$ cat config.mk
export PLATFORM = asap7
export DESIGN_NAME = score_tracker
export DESIGN_NICKNAME = d
export VERILOG_FILES = /design/src/rtl/score_tracker.sv
export SDC_FILE = /design/constraint.sdc
export NUM_CORES = 1
export LEC_CHECK = 0
export BUFFER_PORTS_ARGS = -buffer_cell BUFx2_ASAP7_75t_R
export CELL_PAD_IN_SITES_DETAIL_PLACEMENT = 0
export CELL_PAD_IN_SITES_GLOBAL_PLACEMENT = 1
export CORE_MARGIN = 3
export CORE_UTILIZATION = 50
export CORNER = BC
export CTS_CLUSTER_SIZE = 30
export DETAILED_ROUTE_END_ITERATION = 16
export MAX_ROUTING_LAYER = M5
export PLACE_DENSITY = 0.81
export RECOVER_POWER = 50
export SLEW_MARGIN = 20
export SYNTH_ARGS = -nofsm -noshare
export SYNTH_HDL_FRONTEND = slang
export SYNTH_SLANG_ARGS = --single-unit
export TNS_END_PERCENT = 10
$ cat constraint.sdc
# times in ps, capacitances in fF
create_clock -name clk -period 510 [get_ports clk]
set_clock_uncertainty 10 [all_clocks]
set_input_delay 76.5 -clock clk [delete_from_list [all_inputs] [get_ports clk]]
set_output_delay 76.5 -clock clk [all_outputs]
set_load 2 [all_outputs]
$ cat src/rtl/score_tracker.sv
// score_tracker
//   Answer-checking and scoring stage that sits between the pattern memory
//   and the 7-segment display driver.
//   - Debounces the active-low "submit" pushbutton and produces one press
//     pulse per debounced press.
//   - On each accepted press, latches `exist` and counts the answer as
//     correct or wrong. Both counters saturate at CNT_MAX.
//   - Recomputes percent-correct with a 14-cycle restoring divider.
//
// Optional build macro:
//   PERCENT_ROUND_EN  defined   -> percent is rounded half-up.
//                     undefined -> percent is truncated (floor).
//   Latency is the same in both builds.
//
// Ports:
//   clk          system clock
//   resetn       asynchronous reset, active HIGH despite its name
//   game_start   one-cycle pulse; clears all scores and aborts any update
//   submit_n     raw pushbutton, active-low, asynchronous to clk
//   exist        1 = current switch pattern matches the stored sequence
//   correct_cnt  number of correct answers, 0..CNT_MAX
//   wrong_cnt    number of wrong answers, 0..CNT_MAX
//   percent      100*correct/(correct+wrong), 0..100
//   busy         high while an update is in progress; presses are dropped
//   score_valid  one-cycle pulse when all three scores have been refreshed
module score_tracker #(
  parameter int CNT_W           = 7,
  parameter int CNT_MAX         = 99,
  parameter int DEBOUNCE_CYCLES = 50000
) (
  input  logic             clk,
  input  logic             resetn,
  input  logic             game_start,
  input  logic             submit_n,
  input  logic             exist,
  output logic [CNT_W-1:0] correct_cnt,
  output logic [CNT_W-1:0] wrong_cnt,
  output logic [CNT_W-1:0] percent,
  output logic             busy,
  output logic             score_valid
);

  // Divider width: the largest numerator is 99*100 + 99 = 9999 < 2^14.
  localparam int DIV_W  = 14;
  // Denominator width: the largest denominator is 99 + 99 = 198.
  localparam int DEN_W  = 8;
  localparam int REM_W  = DEN_W + 1;
  localparam int STEP_W = 4;
  localparam int DB_W   = (DEBOUNCE_CYCLES > 1) ? $clog2(DEBOUNCE_CYCLES) : 1;

  typedef enum logic [1:0] {
    IDLE   = 2'd0,
    UPDATE = 2'd1,
    DIV    = 2'd2,
    DONE   = 2'd3
  } state_t;

  // Input synchronizer and debouncer state.
  logic            sync1_q, sync1_d;
  logic            sync2_q, sync2_d;
  logic            deb_q, deb_d;
  logic [DB_W-1:0] db_cnt_q, db_cnt_d;
  logic            press;

  // Scoring FSM and divider state.
  state_t           state_q, state_d;
  logic             exist_q, exist_d;
  logic [CNT_W-1:0] correct_q, correct_d;
  logic [CNT_W-1:0] wrong_q, wrong_d;
  logic [CNT_W-1:0] percent_q, percent_d;
  logic [DIV_W-1:0] quo_q, quo_d;
  logic [DEN_W-1:0] rem_q, rem_d;
  logic [DEN_W-1:0] den_q, den_d;
  logic [STEP_W-1:0] step_q, step_d;

  // Combinational helper signals.
  logic [CNT_W-1:0] correct_inc, wrong_inc;
  logic [CNT_W-1:0] new_correct, new_wrong;
  logic [DEN_W-1:0] den_new;
  logic [DIV_W-1:0] num_new;
  logic [REM_W-1:0] rem_shift;
  logic             rem_ge;
  logic [DEN_W-1:0] rem_next;
  logic [DIV_W-1:0] quo_next;

  // Debouncer.
  // The debounced level follows the synchronized input only after
  // DEBOUNCE_CYCLES consecutive cycles of disagreement. Any agreeing cycle
  // restarts the count, so a short glitch has no effect.
  // The press pulse is raised in the same cycle the level commits from 1 to 0.
  always_comb begin
    sync1_d  = submit_n;
    sync2_d  = sync1_q;
    deb_d    = deb_q;
    db_cnt_d = '0;
    press    = 1'b0;
    if (sync2_q != deb_q) begin
      if (db_cnt_q == DB_W'(DEBOUNCE_CYCLES - 1)) begin
        deb_d = sync2_q;
        press = deb_q;
      end else begin
        db_cnt_d = db_cnt_q + DB_W'(1);
      end
    end
  end

  // Saturating increments and divider operands.
  // The operands are formed from the post-increment counts so that percent
  // always reflects the answer that was just scored.
  always_comb begin
    correct_inc = (correct_q == CNT_W'(CNT_MAX)) ? correct_q : correct_q + CNT_W'(1);
    wrong_inc   = (wrong_q == CNT_W'(CNT_MAX)) ? wrong_q : wrong_q + CNT_W'(1);
    new_correct = exist_q ? correct_inc : correct_q;
    new_wrong   = exist_q ? wrong_q : wrong_inc;
    den_new     = DEN_W'(new_correct) + DEN_W'(new_wrong);
`ifdef PERCENT_ROUND_EN
    num_new     = DIV_W'(new_correct) * DIV_W'(100) + DIV_W'(den_new >> 1);
`else
    num_new     = DIV_W'(new_correct) * DIV_W'(100);
`endif
  end

  // One restoring-division step.
  // The numerator is shifted out of the top of quo_q while quotient bits
  // are shifted in at the bottom, so after DIV_W steps quo_q holds the
  // quotient. The remainder always stays below den, so it fits in DEN_W bits.
  always_comb begin
    rem_shift = {rem_q, quo_q[DIV_W-1]};
    rem_ge    = (rem_shift >= {1'b0, den_q});
    rem_next  = rem_ge ? DEN_W'(rem_shift - {1'b0, den_q}) : rem_shift[DEN_W-1:0];
    quo_next  = {quo_q[DIV_W-2:0], rem_ge};
  end

  // Scoring FSM: next state and outputs.
  // percent is loaded on the edge that enters DONE, so the refreshed value
  // is visible during the same cycle as the score_valid pulse.
  // game_start overrides every state, which also aborts a divide in flight.
  always_comb begin
    state_d     = state_q;
    exist_d     = exist_q;
    correct_d   = correct_q;
    wrong_d     = wrong_q;
    percent_d   = percent_q;
    quo_d       = quo_q;
    rem_d       = rem_q;
    den_d       = den_q;
    step_d      = step_q;
    score_valid = 1'b0;
    busy        = (state_q != IDLE);

    case (state_q)
      IDLE: begin
        if (press) begin
          exist_d = exist;
          state_d = UPDATE;
        end
      end
      UPDATE: begin
        correct_d = new_correct;
        wrong_d   = new_wrong;
        quo_d     = num_new;
        rem_d     = '0;
        den_d     = den_new;
        step_d    = '0;
        state_d   = DIV;
      end
      DIV: begin
        quo_d  = quo_next;
        rem_d  = rem_next;
        step_d = step_q + STEP_W'(1);
        if (step_q == STEP_W'(DIV_W - 1)) begin
          percent_d = (den_q == '0) ? '0 : CNT_W'(quo_next);
          state_d   = DONE;
        end
      end
      DONE: begin
        score_valid = 1'b1;
        state_d     = IDLE;
      end
      default: begin
        state_d = IDLE;
      end
    endcase

    if (game_start) begin
      state_d   = IDLE;
      correct_d = '0;
      wrong_d   = '0;
      percent_d = '0;
    end
  end

  // State registers.
  // The synchronizer and the debounced level reset to 1 (button released),
  // so leaving reset never creates a spurious press.
  always_ff @(posedge clk or posedge resetn) begin
    if (resetn) begin
      sync1_q   <= 1'b1;
      sync2_q   <= 1'b1;
      deb_q     <= 1'b1;
      db_cnt_q  <= '0;
      state_q   <= IDLE;
      exist_q   <= 1'b0;
      correct_q <= '0;
      wrong_q   <= '0;
      percent_q <= '0;
      quo_q     <= '0;
      rem_q     <= '0;
      den_q     <= '0;
      step_q    <= '0;
    end else begin
      sync1_q   <= sync1_d;
      sync2_q   <= sync2_d;
      deb_q     <= deb_d;
      db_cnt_q  <= db_cnt_d;
      state_q   <= state_d;
      exist_q   <= exist_d;
      correct_q <= correct_d;
      wrong_q   <= wrong_d;
      percent_q <= percent_d;
      quo_q     <= quo_d;
      rem_q     <= rem_d;
      den_q     <= den_d;
      step_q    <= step_d;
    end
  end

  assign correct_cnt = correct_q;
  assign wrong_cnt   = wrong_q;
  assign percent     = percent_q;

endmodule

=== After elaboration in Yosys (flattened, before gate mapping) ===
Cells that the tools add are included.

* Flip-flop bits (word level): 77
* Input port bits: 5
* Output and inout port bits: 23

* Eq/ne operators: 10
* Muxes and demuxes: 25
* Reduce and logical (&&, ||, !) cells: 11
* Magnitude comparators: 1
* Multiply operators: 1
* Add/subtract/negate cells: 6

{| class="wikitable"
|+ Operator list
! operator !! count
|-
| 7-bit two-way mux || 12
|-
| 16-bit two-way mux || 2
|-
| 14-bit case mux with 2 select lines || 1
|-
| 16-bit by 1-bit adder with 16-bit output (second input constant) || 1
|-
| 16-bit equality test (second input constant) || 1
|-
| 8-bit case mux with 2 select lines || 1
|-
| 7-bit by 1-bit adder with 7-bit output (second input constant) || 2
|-
| 7-bit equality test (second input constant) || 2
|-
| 7-bit by 5-bit multiplier with 12-bit output (second input constant) || 1
|-
| 2-bit nonzero test || 5
|-
| 9-bit by 8-bit >= comparator with 1-bit output || 1
|-
| 7-bit by 7-bit adder with 8-bit output || 1
|-
| 8-bit logical NOT || 1
|-
| 8-bit two-way mux || 1
|-
| 2-bit case mux with 4 select lines || 1
|-
| 4-bit case mux with 2 select lines || 1
|-
| 2-bit AND reduction || 4
|-
| 8-bit subtractor || 1
|-
| 2-bit two-way mux || 3
|-
| 3-bit != test (second input constant) || 2
|-
| 4-bit by 1-bit adder with 4-bit output (second input constant) || 1
|-
| 2-bit equality test (second input constant) || 2
|-
| 4-bit equality test (second input constant) || 1
|-
| 1-bit two-way mux || 3
|-
| other kinds (3) || 3
|}

=== Logic depth before layout (Yosys ltp) ===
Gate-level depths: netlist of run 1.

* Depth in word-level cells: 6
* Depth in mapped cells: 16
* Gate-level depth less buffers: 16

=== Worst setup path after synthesis of run 1 ===
No wires, ideal clock.

* Path kind: reg-to-reg
* Start: reg correct_q[5] (netlist: correct_cnt[5])
* End: reg den_q[6]
* Cell stages (with the launch flop): 17
* Arrival: 360.4 ps
* Slack: 125.0 ps
* Required time: 485.3 ps
* Cell sequence: DFFASRHQNx1 BUFx2 OR2x2 OR3x1 OA21x2 AO21x1 OR2x2 MAJx2 FAx1 FAx1 INVx1 FAx1 INVx1 FAx1 FAx1 OR3x1 OA21x2

* Word-level cells in the longest chain between the ends: 4
* Elaborated cells between the ends (all ways): 5

{| class="wikitable"
|+ Ends and longest elaborated chain
! item !! RTL line !! RTL
|-
| from (decl) || 68 || <nowiki>logic [CNT_W-1:0] correct_q, correct_d;</nowiki>
|-
| from (signal assigned) || 218 || <nowiki>correct_q <= correct_d;</nowiki>
|-
| 7-bit by 1-bit adder with 7-bit output or 7-bit equality test (tied branches) || 111 || <nowiki>correct_inc = (correct_q == CNT_W'(CNT_MAX)) ? correct_q : correct_q + CNT_W'(1);</nowiki>
|-
| 7-bit two-way mux || 111 ||
|-
| 7-bit two-way mux * || 113 || <nowiki>new_correct = exist_q ? correct_inc : correct_q;</nowiki>
|-
| 7-bit by 7-bit adder with 8-bit output * || 115 || <nowiki>den_new = DEN_W'(new_correct) + DEN_W'(new_wrong);</nowiki>
|-
| via den_new[6] || 79 || <nowiki>logic [DEN_W-1:0] den_new;</nowiki>
|-
| to (signal assigned) || 223 || <nowiki>den_q <= den_d;</nowiki>
|-
| to (decl) || 73 || <nowiki>logic [DEN_W-1:0] den_q, den_d;</nowiki>
|}

The timed path passes the listed nets; every way through them passes the cells marked *.
A chain may end at the register's enable or synchronous reset.

=== Worst setup path in the final report of run 1 ===
* Start: reg correct_q[2] (netlist: correct_cnt[2])
* End: reg den_q[6]

The elaborated chain is that of the path after synthesis.

==> metrics, run 1 <==
outcome finished clean; RD Place Congestion 0.5898; switching share of power 0.3118; drt total wl 1.395 mm; worst hold endpoint sync1_q; max-slew violations 0; GRT Util Overall 0.06927; Clk pin slew, worst setup/hold paths 18 ps; critical path arrival 452 ps; FP Rows 43; Worst-Skew Late Latency 48 ps; DR iter-0 viols 180; final hold vios 0; async set or reset register ratio after synthesis 1.000; Tightest Hold Check Type in -> reg; Logic pwr share 0.135; Synth Cell Area 73.03 um2; Die Width 18.09 um; Mapped Avg Cell Area 0.1410 um2; Area contributors post-synth DFFASRHQNx1 (40%), XNOR2x2 (5.7%), AO21x1 (5.5%), OAI22x1 (4.4%), NAND2x1 (4.0%); Yosys cell types 40; clk root buf BUFx4; Worst Setup SP correct_cnt[2]; Worst EP required 534 ps; CP peak stage delay 72 ps; Port Buf Inserts 27; DRC violations left 0; Setup TNS 0 ps; full die area 327.1 um2; Fillers 784; Leak Pwr 44.02 nW; Reg area 29.19 um2; actual slew at the worst max-slew pin 186.7 ps; minimum clock period 427.8 ps; max capacitance violation total 0; crit-path max FO 13; # setup viols final 0; post-detail-place hpwl 1.042 mm; largest net degree at the start of global routing 51; crit-path cells INVx1 > OR3x1 > OA21x2 > AO21x1 > OR2x2 > MAJx2 > FAx1 > FAx1 > INVx1 > FAx1 > INVx1 > FAx1 > FAx1 > OR3x1 > OA21x2; Peak Freq 2.337 GHz; final worst-path cycle share 0.8388; GR Overflow Total 0; internal power 253.5 uW; hold depth 1; CTS resizes 0; Worst Setup End Kind register; Max stage delay cell, worst path DFFASRHQNx1; Net count, final 629; Psw 114.9 uW; dominant synthesized flop cell DFFASRHQNx1; top cell type by total area after synthesis DFFASRHQNx1; Layout Utilization 0.5824; Syn. warnings 1; Die Y 18.09 um; Initial Util 0.5224; post-synth top area share 0.3997; Hold Path Origin submit_n; cts hold-fix bufs 0; Pre-antenna DRT Iters 3; Synth Register Bits 77; area of the multi-input gates 39.18 um2; area delta synth->final 11.50%; Num CTS Buffers 9; WL/cell 1.982 um; hold_ws 16.23 ps; sequential power share 0.402; Slew HR 0.4165; worst setup path class reg -> reg; pwr dens 4524 mW/mm2; CTS tree done; Clk network pwr share 0.463; antenna cells 0; clk sinks 77; CP Launch Type register; H-tree level count 3; Max VDD drop 1580 uV; Reg2Reg Setup Slack 82 ps; crit-path most repeated cell FAx1; register area share after synthesis 0.3997; core region area 139.8 um2; vias in the first global route 4540; RR Startpoint correct_cnt[2]; DR vias 4912; Synth Instances 518; cells on worst reg2reg path 15; layout cell share with drive strength beyond 1 0.2913; I/O pin cnt 28; unrepaired setup endpoints after global routing no; first-pass GRT wire length 2.295 mm; Clock Path Buffers 2; reg2reg end den_q[6]; Via density 6.977; Detail Route Antenna Nets 0; post-CTS setup buffer count 0
## per-layer routing
layer,share of wire,wire length (um),global-route usage
M7,0,0,-
M6,0,0,-
M5,0.016,22,0.01294
M4,0.099,138,0.01743
M3,0.50,696,0.1047
M2,0.38,537,0.1231
## metrics by stage
stage               cell area, um2  setup WS [ps]  power (mW)  std cells
floorplan                    76.36          125.0      0.1966        594
global placement             79.52          96.01      0.2011        688
detailed placement           79.52          87.11      0.2018        688
CTS                          81.47          84.17      0.3708        704
global route                 81.43          64.84      0.3809        704
finish                       81.43          82.19      0.3684        704
## kinds of logic (layout without fill, tap and decap cells)
family          after synthesis  after routing  share of synthesized area
compound gates              142            142                     0.2182
simple gates                153            153                     0.1921
fa+ha+maj                    21             21                    0.04871
buf+inv                      89            113                    0.06329
flops                        77             77                     0.3997
other cells                   1             77                  0.0005989
xor+xnor                     35             35                    0.07746
## cells in the final DEF, fill, tap and decap left out, types with 3 or more instances in the layout
cell type,n
BUFx3,3
OAI21x1,13
OA21x2,19
FAx1,11
BUFx2,30
OAI22x1,22
AND2x2,18
OR3x2,4
AND3x1,25
OR2x2,14
AO32x1,4
OR5x1,4
OR3x1,26
AOI21x1,6
NAND2x1,33
INVx1,64
AO21x1,46
MAJx2,10
XNOR2x1,3
XNOR2x2,26
DFFASRHQNx1,77
NOR2x1,13
AND4x1,5
OA22x2,4
BUFx4,9
OA211x2,24
TIEHIx1,77
XOR2x2,6
## sequential cells by signal (all words and copies together) (netlist names)
register / cells
percent: 7
quo_q: 14
rem_q: 8
deb_q: 1
exist_q: 1
wrong_cnt: 7
sync2_q: 1
db_cnt_q: 16
sync1_q: 1
den_q: 8
correct_cnt: 7
state_q: 2
step_q: 4
## cell usage after synthesis (2+ instances only)
| cell | instances |
|---|---|
| OR5x1 | 4 |
| MAJx2 | 10 |
| AND2x2 | 18 |
| AO32x1 | 4 |
| OR3x1 | 26 |
| BUFx2 | 23 |
| OAI21x1 | 13 |
| OR3x2 | 4 |
| AND5x1 | 2 |
| OR3x4 | 2 |
| OR4x1 | 2 |
| OA21x2 | 19 |
| XNOR2x2 | 26 |
| XNOR2x1 | 3 |
| NAND2x1 | 33 |
| OA22x2 | 4 |
| NOR2x1 | 13 |
| OA211x2 | 24 |
| FAx1 | 11 |
| AND3x1 | 25 |
| AO21x1 | 46 |
| AOI21x1 | 6 |
| AND4x1 | 5 |
| OR2x2 | 14 |
| INVx1 | 64 |
| DFFASRHQNx1 | 77 |
| OAI22x1 | 22 |
| XOR2x2 | 6 |
## critical path: cells and delay by family (launching register included)
kind                       cells  cell delay [ps]
AOI/OAI and AO/OA              3               67
DFF                            1               72
buffers and inverters          3               59
adders and majority gates      6              125
and+or+nand+nor                3               79
## power groups by stage
stage,clock network (mW),registers [mW],logic (mW)
floorplan,0,0.151,0.0455
global placement,0,0.152,0.0493
detailed placement,0,0.152,0.0498
CTS,0.173,0.148,0.0498
global route,0.180,0.148,0.0525
finish,0.171,0.148,0.0497
## how the worst max path moves through the flow
stage	endpoint	slack [ps]	depth (start not counted)
finish	den_q[6]	82	15
CTS	den_q[6]	84	15
floorplan	den_q[6]	125	16
detailed placement	den_q[6]	87	15
global placement	den_q[6]	96	15
global route	den_q[6]	65	15
## area by class of cell
class / count / share of cell area
timing repair buffer: 32 / 0.02919
clock inverter: 2 / 0.001791
sequential: 77 / 0.3585
multi-input combinational: 351 / 0.4811
inverter: 65 / 0.03509
tap: 86 / 0.03080
tie: 77 / 0.04136
clock buffer: 14 / 0.02220
(Power assumes the default switching activity.)
==> inputs of run 2 (changes only) <==
- ABC_AREA: default -> 1
- clock period: 510 -> 436 ps (I/O delays scaled with it)
==> metrics, run 2 <==
dominant synthesized flop cell DFFASRHQNx1; post-synth top area share 0.4029 (+0.003217); DR iter-0 viols 117 (-35%); most common cell in the netlist INVx1; final worst-path cycle share 0.8661 (+0.02721); Synth Cell Area 72.45 um2 (-0.80%); commonest non-fill, non-tap cell in the layout INVx1; Worst EP required 464 ps (-70 ps); area delta synth->final 12.22%; DRC violations left 0 (unchanged); hold_ws 14.38 ps (-1.855 ps); GRT Util Overall 0.06751 (-0.001756); WL/cell 1.825 um (-7.9%); I/O pin cnt 28 (unchanged); # setup viols final 0 (unchanged); Leak Pwr 41.34 nW (-6.1%); largest net degree at the start of global routing 55 (+7.8%); crit-path max FO 12 (-1); top cell type by total area after synthesis DFFASRHQNx1; register area share after synthesis 0.4029 (+0.003217); Clock Path Buffers 2 (unchanged); Worst Setup End Kind register; biggest regs db_cnt_q x16, quo_q x14; Die Y 18.04 um (-0.27%); H-tree level count 3 (unchanged); worst hold endpoint sync1_q; Hold Path Origin submit_n; Placed Cells incl. Taps 724 (+5.2%); max-slew violations 55 (+55); async set or reset register ratio after synthesis 1.000 (unchanged); layout cell share with drive strength beyond 1 0.1969 (-0.09432); largest family of logic cells by synthesized area simple AND/OR/NAND/NOR gates; RR Startpoint den_q[0]; clk sinks 77 (unchanged); area of the multi-input gates 36.81 um2 (-6.0%); pwr dens 5422 mW/mm2 (+20%); outcome complete, but fails checks; CTS tree done; Num CTS Buffers 9 (unchanged); clk root buf BUFx4; vias in the first global route 4511 (-0.64%); Max VDD drop 1809 uV (+14%); core region area 139.2 um2 (-0.45%); post-synthesis simple-gate area fraction 0.2347 (+0.04260); xor/xnor share of the synthesized area 0.05997 (-0.01749); antenna cells 0 (unchanged); Synth Instances 544 (+5.0%); Mapped Avg Cell Area 0.1332 um2 (-5.5%); Fillers 763 (-2.7%); fraction of the mapped netlist area in compound gates 0.1789 (-0.03930); critical path arrival 406 ps (-47 ps); commonest cells after routing, fill and taps aside INVx1 (105), DFFASRHQNx1 (77), TIEHIx1 (77); Synth Register Bits 77 (unchanged); minimum clock period 377.6 ps (-50.21 ps); Pre-antenna DRT Iters 2 (-1); Reg area 29.19 um2 (unchanged); Yosys cell types 40 (unchanged); Die Width 18.04 um (-0.27%); Via density 6.572 (-5.8%); Port Buf Inserts 27 (unchanged); Slew HR -0.1494 (-0.5660); final hold vios 0 (unchanged); adder-cell share of the synthesized area 0.03461 (-0.01410); actual slew at the worst max-slew pin 367.8 ps (+181.1 ps); Initial Util 0.5205 (-0.001836); Peak Freq 2.648 GHz (+13%); cells on worst reg2reg path 15 (unchanged); DR vias 4870 (-0.86%); Detail Route Antenna Nets 0 (unchanged); unrepaired setup endpoints after global routing no; max capacitance violation total 1 (+1); top cells by count, synth INVx1 (105), DFFASRHQNx1 (77), NAND2x1 (45), NOR2x1 (45), AO21x1 (42); Area contributors post-synth DFFASRHQNx1 (40%), INVx1 (6.3%), NAND2x1 (5.4%), NOR2x1 (5.4%), XOR2x2 (5.1%); full die area 325.3 um2 (-0.53%); post-detail-place hpwl 1.058 mm (+1.6%); failing checks capacitance limit, slew limit; max reg flops 16 (unchanged); Syn. warnings 1 (unchanged); GR Overflow Total 0 (unchanged); CP Launch Type register; Worst-Skew Late Latency 49 ps (+2 ps); Reg2Reg Setup Slack 58 ps (-24 ps); Clk pin slew, worst setup/hold paths 21 ps (+3 ps); Top reg by flops db_cnt_q; reg2reg end percent[0]; drt total wl 1.352 mm (-3.1%); worst setup path class reg -> reg; Final Non-Filler Cells 741 (+5.3%); FP Rows 43 (unchanged); first-pass GRT wire length 2.219 mm (-3.3%); Net count, final 666 (+5.9%); Tightest Hold Check Type in -> reg; Setup TNS 0 ps (unchanged); post-CTS setup buffer count 0 (unchanged); hold depth 2 (+1); Layout Utilization 0.5841 (+0.001681); RD Place Congestion 0.5976 (+1.3%)
[run 2: worst max-delay path by stage]
stage                       endpoint  cells after the start  slack, ps    startpoint
after floorplan             den_q[6]                     17         82  wrong_cnt[1]
after global placement    percent[0]                     15         67      den_q[0]
after detailed placement  percent[0]                     15         61      den_q[0]
after CTS                 percent[0]                     15         59      den_q[0]
after global routing      percent[0]                     15         37      den_q[0]
final                     percent[0]                     15         58      den_q[0]
[run 2: repair_timing]
| item | in CTS | in global routing |
|---|---|---|
| gates resized for setup | 0 | 0 |
| hold buffers | 0 | 1 |
| endpoints found under the hold margin | 0 | 1 |
[run 2: critical path: stages (launching register included)]
cell,delay [ps]
DFFASRHQNx1,52
INVx1,14
NAND2x1,13
FAx1,20
FAx1,25
INVx1,18
AOI22x1,13
AO22x1,21
NAND2x1,9
OA211x2,26
AO21x1,19
FAx1,22
NOR2x1,44
INVx1,28
AND3x1,20
AO21x1,12
[run 2: routing by layer]
metal	part of all wire	GRT usage	routed length (um)
M7	0	-	0
M6	0	-	0
M5	0.015	0.01294	20
M4	0.092	0.01959	125
M3	0.47	0.09631	631
M2	0.42	0.1241	574
[run 2: final cells by class]
cell class | instances | share of cell area
inverter | 118 | 0.06707
sequential | 77 | 0.3590
tap | 86 | 0.03085
timing repair buffer | 31 | 0.02816
clock buffer | 10 | 0.01417
multi-input combinational | 336 | 0.4528
tie | 77 | 0.04143
clock inverter | 6 | 0.006456
[run 2: per-stage QoR]
| step | total power [mW] | worst slack, ps | area, um2 |
|---|---|---|---|
| floorplan | 0.2577 | 81.93 | 75.77 |
| global placement | 0.2660 | 67.23 | 79.58 |
| detailed placement | 0.2674 | 60.51 | 79.58 |
| CTS | 0.4437 | 58.85 | 81.25 |
| global route | 0.4589 | 36.99 | 81.30 |
| finish | 0.4408 | 58.40 | 81.30 |
[run 2: power by group]
group | internal, mW | total, mW | switching (mW) | leakage (nW)
clock network | 0.0740 | 0.178 | 0.104 | 1.30
registers | 0.168 | 0.179 | 0.0110 | 7.85
logic | 0.0359 | 0.0833 | 0.0474 | 32.2
[run 2: cell families (layout without fill, tap and decap cells)]
group,Yosys count,count (layout)
adder cells (fa/ha/maj),13,13
other,1,77
buffers and inverters,130,165
AO/OA/AOI/OAI,117,117
AND/OR/NAND/NOR,179,179
XOR/XNOR,27,27
flip-flops,77,77
==> inputs of run 3 (changes only) <==
- CORE_UTILIZATION: 50 -> 45
- PLACE_DENSITY: 0.81 -> 0.77
- TNS_END_PERCENT: 10 -> 1
- clock period: 436 -> 340 ps (I/O delays scaled with it)
==> metrics, run 3 (synthesized netlist as in run 2, its figures left out) <==
outcome complete, but fails checks; failing checks setup timing; # setup viols final 2 (+2); Reg2Reg Setup Slack -3 ps (-62 ps); largest net degree at the start of global routing 53 (-3.6%); Worst Setup End Kind register; final setup margin -3.359 ps (-61.76 ps); Net count, final 704 (+5.7%); Pre-antenna DRT Iters 3 (+1); max capacitance violation total 0 (-1); hold_ws 3.808 ps (-10.57 ps); Peak Freq 2.912 GHz (+10%); unrepaired setup endpoints after global routing yes; Num CTS Buffers 9 (unchanged); Top reg by flops db_cnt_q; first-pass GRT wire length 2.276 mm (+2.6%); CTS tree done; pwr dens 6691 mW/mm2 (+23%); DR vias 5010 (+2.9%); core region area 156.9 um2 (+13%); Tot Pwr 570.2 uW (+29%); Detail Route Antenna Nets 0 (unchanged); DR iter-0 viols 105 (-10%); actual slew at the worst max-slew pin 175.6 ps (-192.2 ps); crit-path max FO 3 (-9); layout cell share with drive strength beyond 1 0.2525 (+0.05558); commonest non-fill, non-tap cell in the layout INVx1; Placed Cells incl. Taps 765 (+5.7%); Die Y 18.69 um (+3.6%); Via density 6.382 (-2.9%); drt total wl 1.405 mm (+3.9%); Clock Path Buffers 2 (unchanged); clk sinks 77 (unchanged); area delta synth->final 17.63%; Max VDD drop 2045 uV (+13%); Final Non-Filler Cells 785 (+5.9%); Setup WS pre-CTS -2.862 ps (-63.38 ps); cells on worst reg2reg path 17 (+2); max reg flops 16 (unchanged); Setup TNS -4.548 ps (-4.548 ps); H-tree level count 3 (unchanged); Die Width 18.69 um (+3.6%); Slew HR 0.4512 (+0.6006); biggest regs db_cnt_q x16, quo_q x14; I/O pin cnt 28 (unchanged); post-detail-place hpwl 1.125 mm (+6.3%); worst hold endpoint exist_q; GRT Util Overall 0.06529 (-0.002217); RD Place Congestion 0.5912 (-1.1%); minimum clock period 343.4 ps (-34.24 ps); vias in the first global route 4736 (+5.0%); GR Overflow Total 0 (unchanged); Port Buf Inserts 27 (unchanged); clk root buf BUFx4; antenna cells 0 (unchanged); worst setup path class reg -> reg; FP Rows 46 (+7.0%); Fillers 835 (+9.4%); critical path arrival 369 ps (-37 ps); hold depth 2 (unchanged); Initial Util 0.4616 (-0.05890); Hold Path Origin exist; CP Launch Type register; Leak Pwr 46.38 nW (+12%); commonest cells after routing, fill and taps aside INVx1 (99), DFFASRHQNx1 (77), TIEHIx1 (77); reg2reg end den_q[6]; Tightest Hold Check Type in -> reg; Worst EP required 366 ps (-98 ps); Worst-Skew Late Latency 49 ps (about the same); DRC violations left 0 (unchanged); WL/cell 1.790 um (-1.9%); Clk pin slew, worst setup/hold paths 21 ps (about the same); final worst-path cycle share 1.010 (+0.1438); full die area 349.2 um2 (+7.3%); RR Startpoint wrong_cnt[0]; final hold vios 0 (unchanged); max-slew violations 0 (-100%)
## run 3: power by group
group / switching [mW] / total (mW) / internal (mW)
sequential: 0.0131 / 0.229 / 0.216
combinational: 0.0641 / 0.118 / 0.0540
clock: 0.135 / 0.223 / 0.0886
## run 3: what timing repair did
item | 4_1_cts | 5_1_grt
gates resized for setup | 0 | 4
hold buffers | 2 | 1
setup buffers | 1 | 0
endpoints found under the hold margin | 1 | 1
setup endpoints to repair | 5 | 18
pin swaps | 3 | 5
## run 3: worst max-delay path by stage
stage	start	end	cells past startpoint	slack [ps]
3_3_place_gp	wrong_cnt[0]	den_q[5]	17	3
2_1_floorplan	wrong_cnt[1]	den_q[6]	17	-9
4_1_cts	correct_cnt[0]	den_q[6]	17	-5
3_5_place_dp	correct_cnt[0]	quo_q[12]	19	-3
6_report	wrong_cnt[0]	den_q[6]	17	-3
5_1_grt	correct_cnt[0]	den_q[6]	17	-17
## run 3: stage by stage
| step | instance area [um2] | utilization |
|---|---|---|
| floorplan | 75.83 | - |
| detailed placement | 83.05 | 0.5292 |
| finish | 85.22 | 0.5430 |
| global placement | 83.05 | 0.5292 |
| CTS | 85.13 | 0.5425 |
| global route | 85.22 | 0.5430 |
## run 3: final cells by class
| type | instances | area [um2] | area share |
|---|---|---|---|
| tap | 92 | 2.683 | 0.03148 |
| timing repair buffer | 69 | 5.701 | 0.06689 |
| tie | 77 | 3.368 | 0.03952 |
| inverter | 118 | 5.540 | 0.06501 |
| sequential | 77 | 29.19 | 0.3425 |
| clock inverter | 6 | 0.7582 | 0.008896 |
| multi-input combinational | 336 | 36.89 | 0.4328 |
| clock buffer | 10 | 1.094 | 0.01283 |
## run 3: per-layer routing
metal  up-vias  routed length (um)  track usage  share of wire
M6           0                   0            -              0
M4          30                 105      0.01657          0.075
M3         190                 705       0.1019           0.50
M2        2850                 566       0.1102           0.40
M1        1940                   -            -              -
M5           0                  26      0.01409          0.019
M7           -                   0            -              0
## run 3: critical path, stage by stage (launching register included)
cell,delay (ps)
DFFASRHQNx1,53
INVx2,10
AND3x1,18
AND2x2,15
INVx2,6
AND3x1,14
AO21x1,20
NOR2x1,8
INVx1,8
MAJx2,20
FAx1,20
FAx1,19
INVx1,13
FAx1,14
INVx1,12
FAx1,20
FAx1,31
AO21x1,16
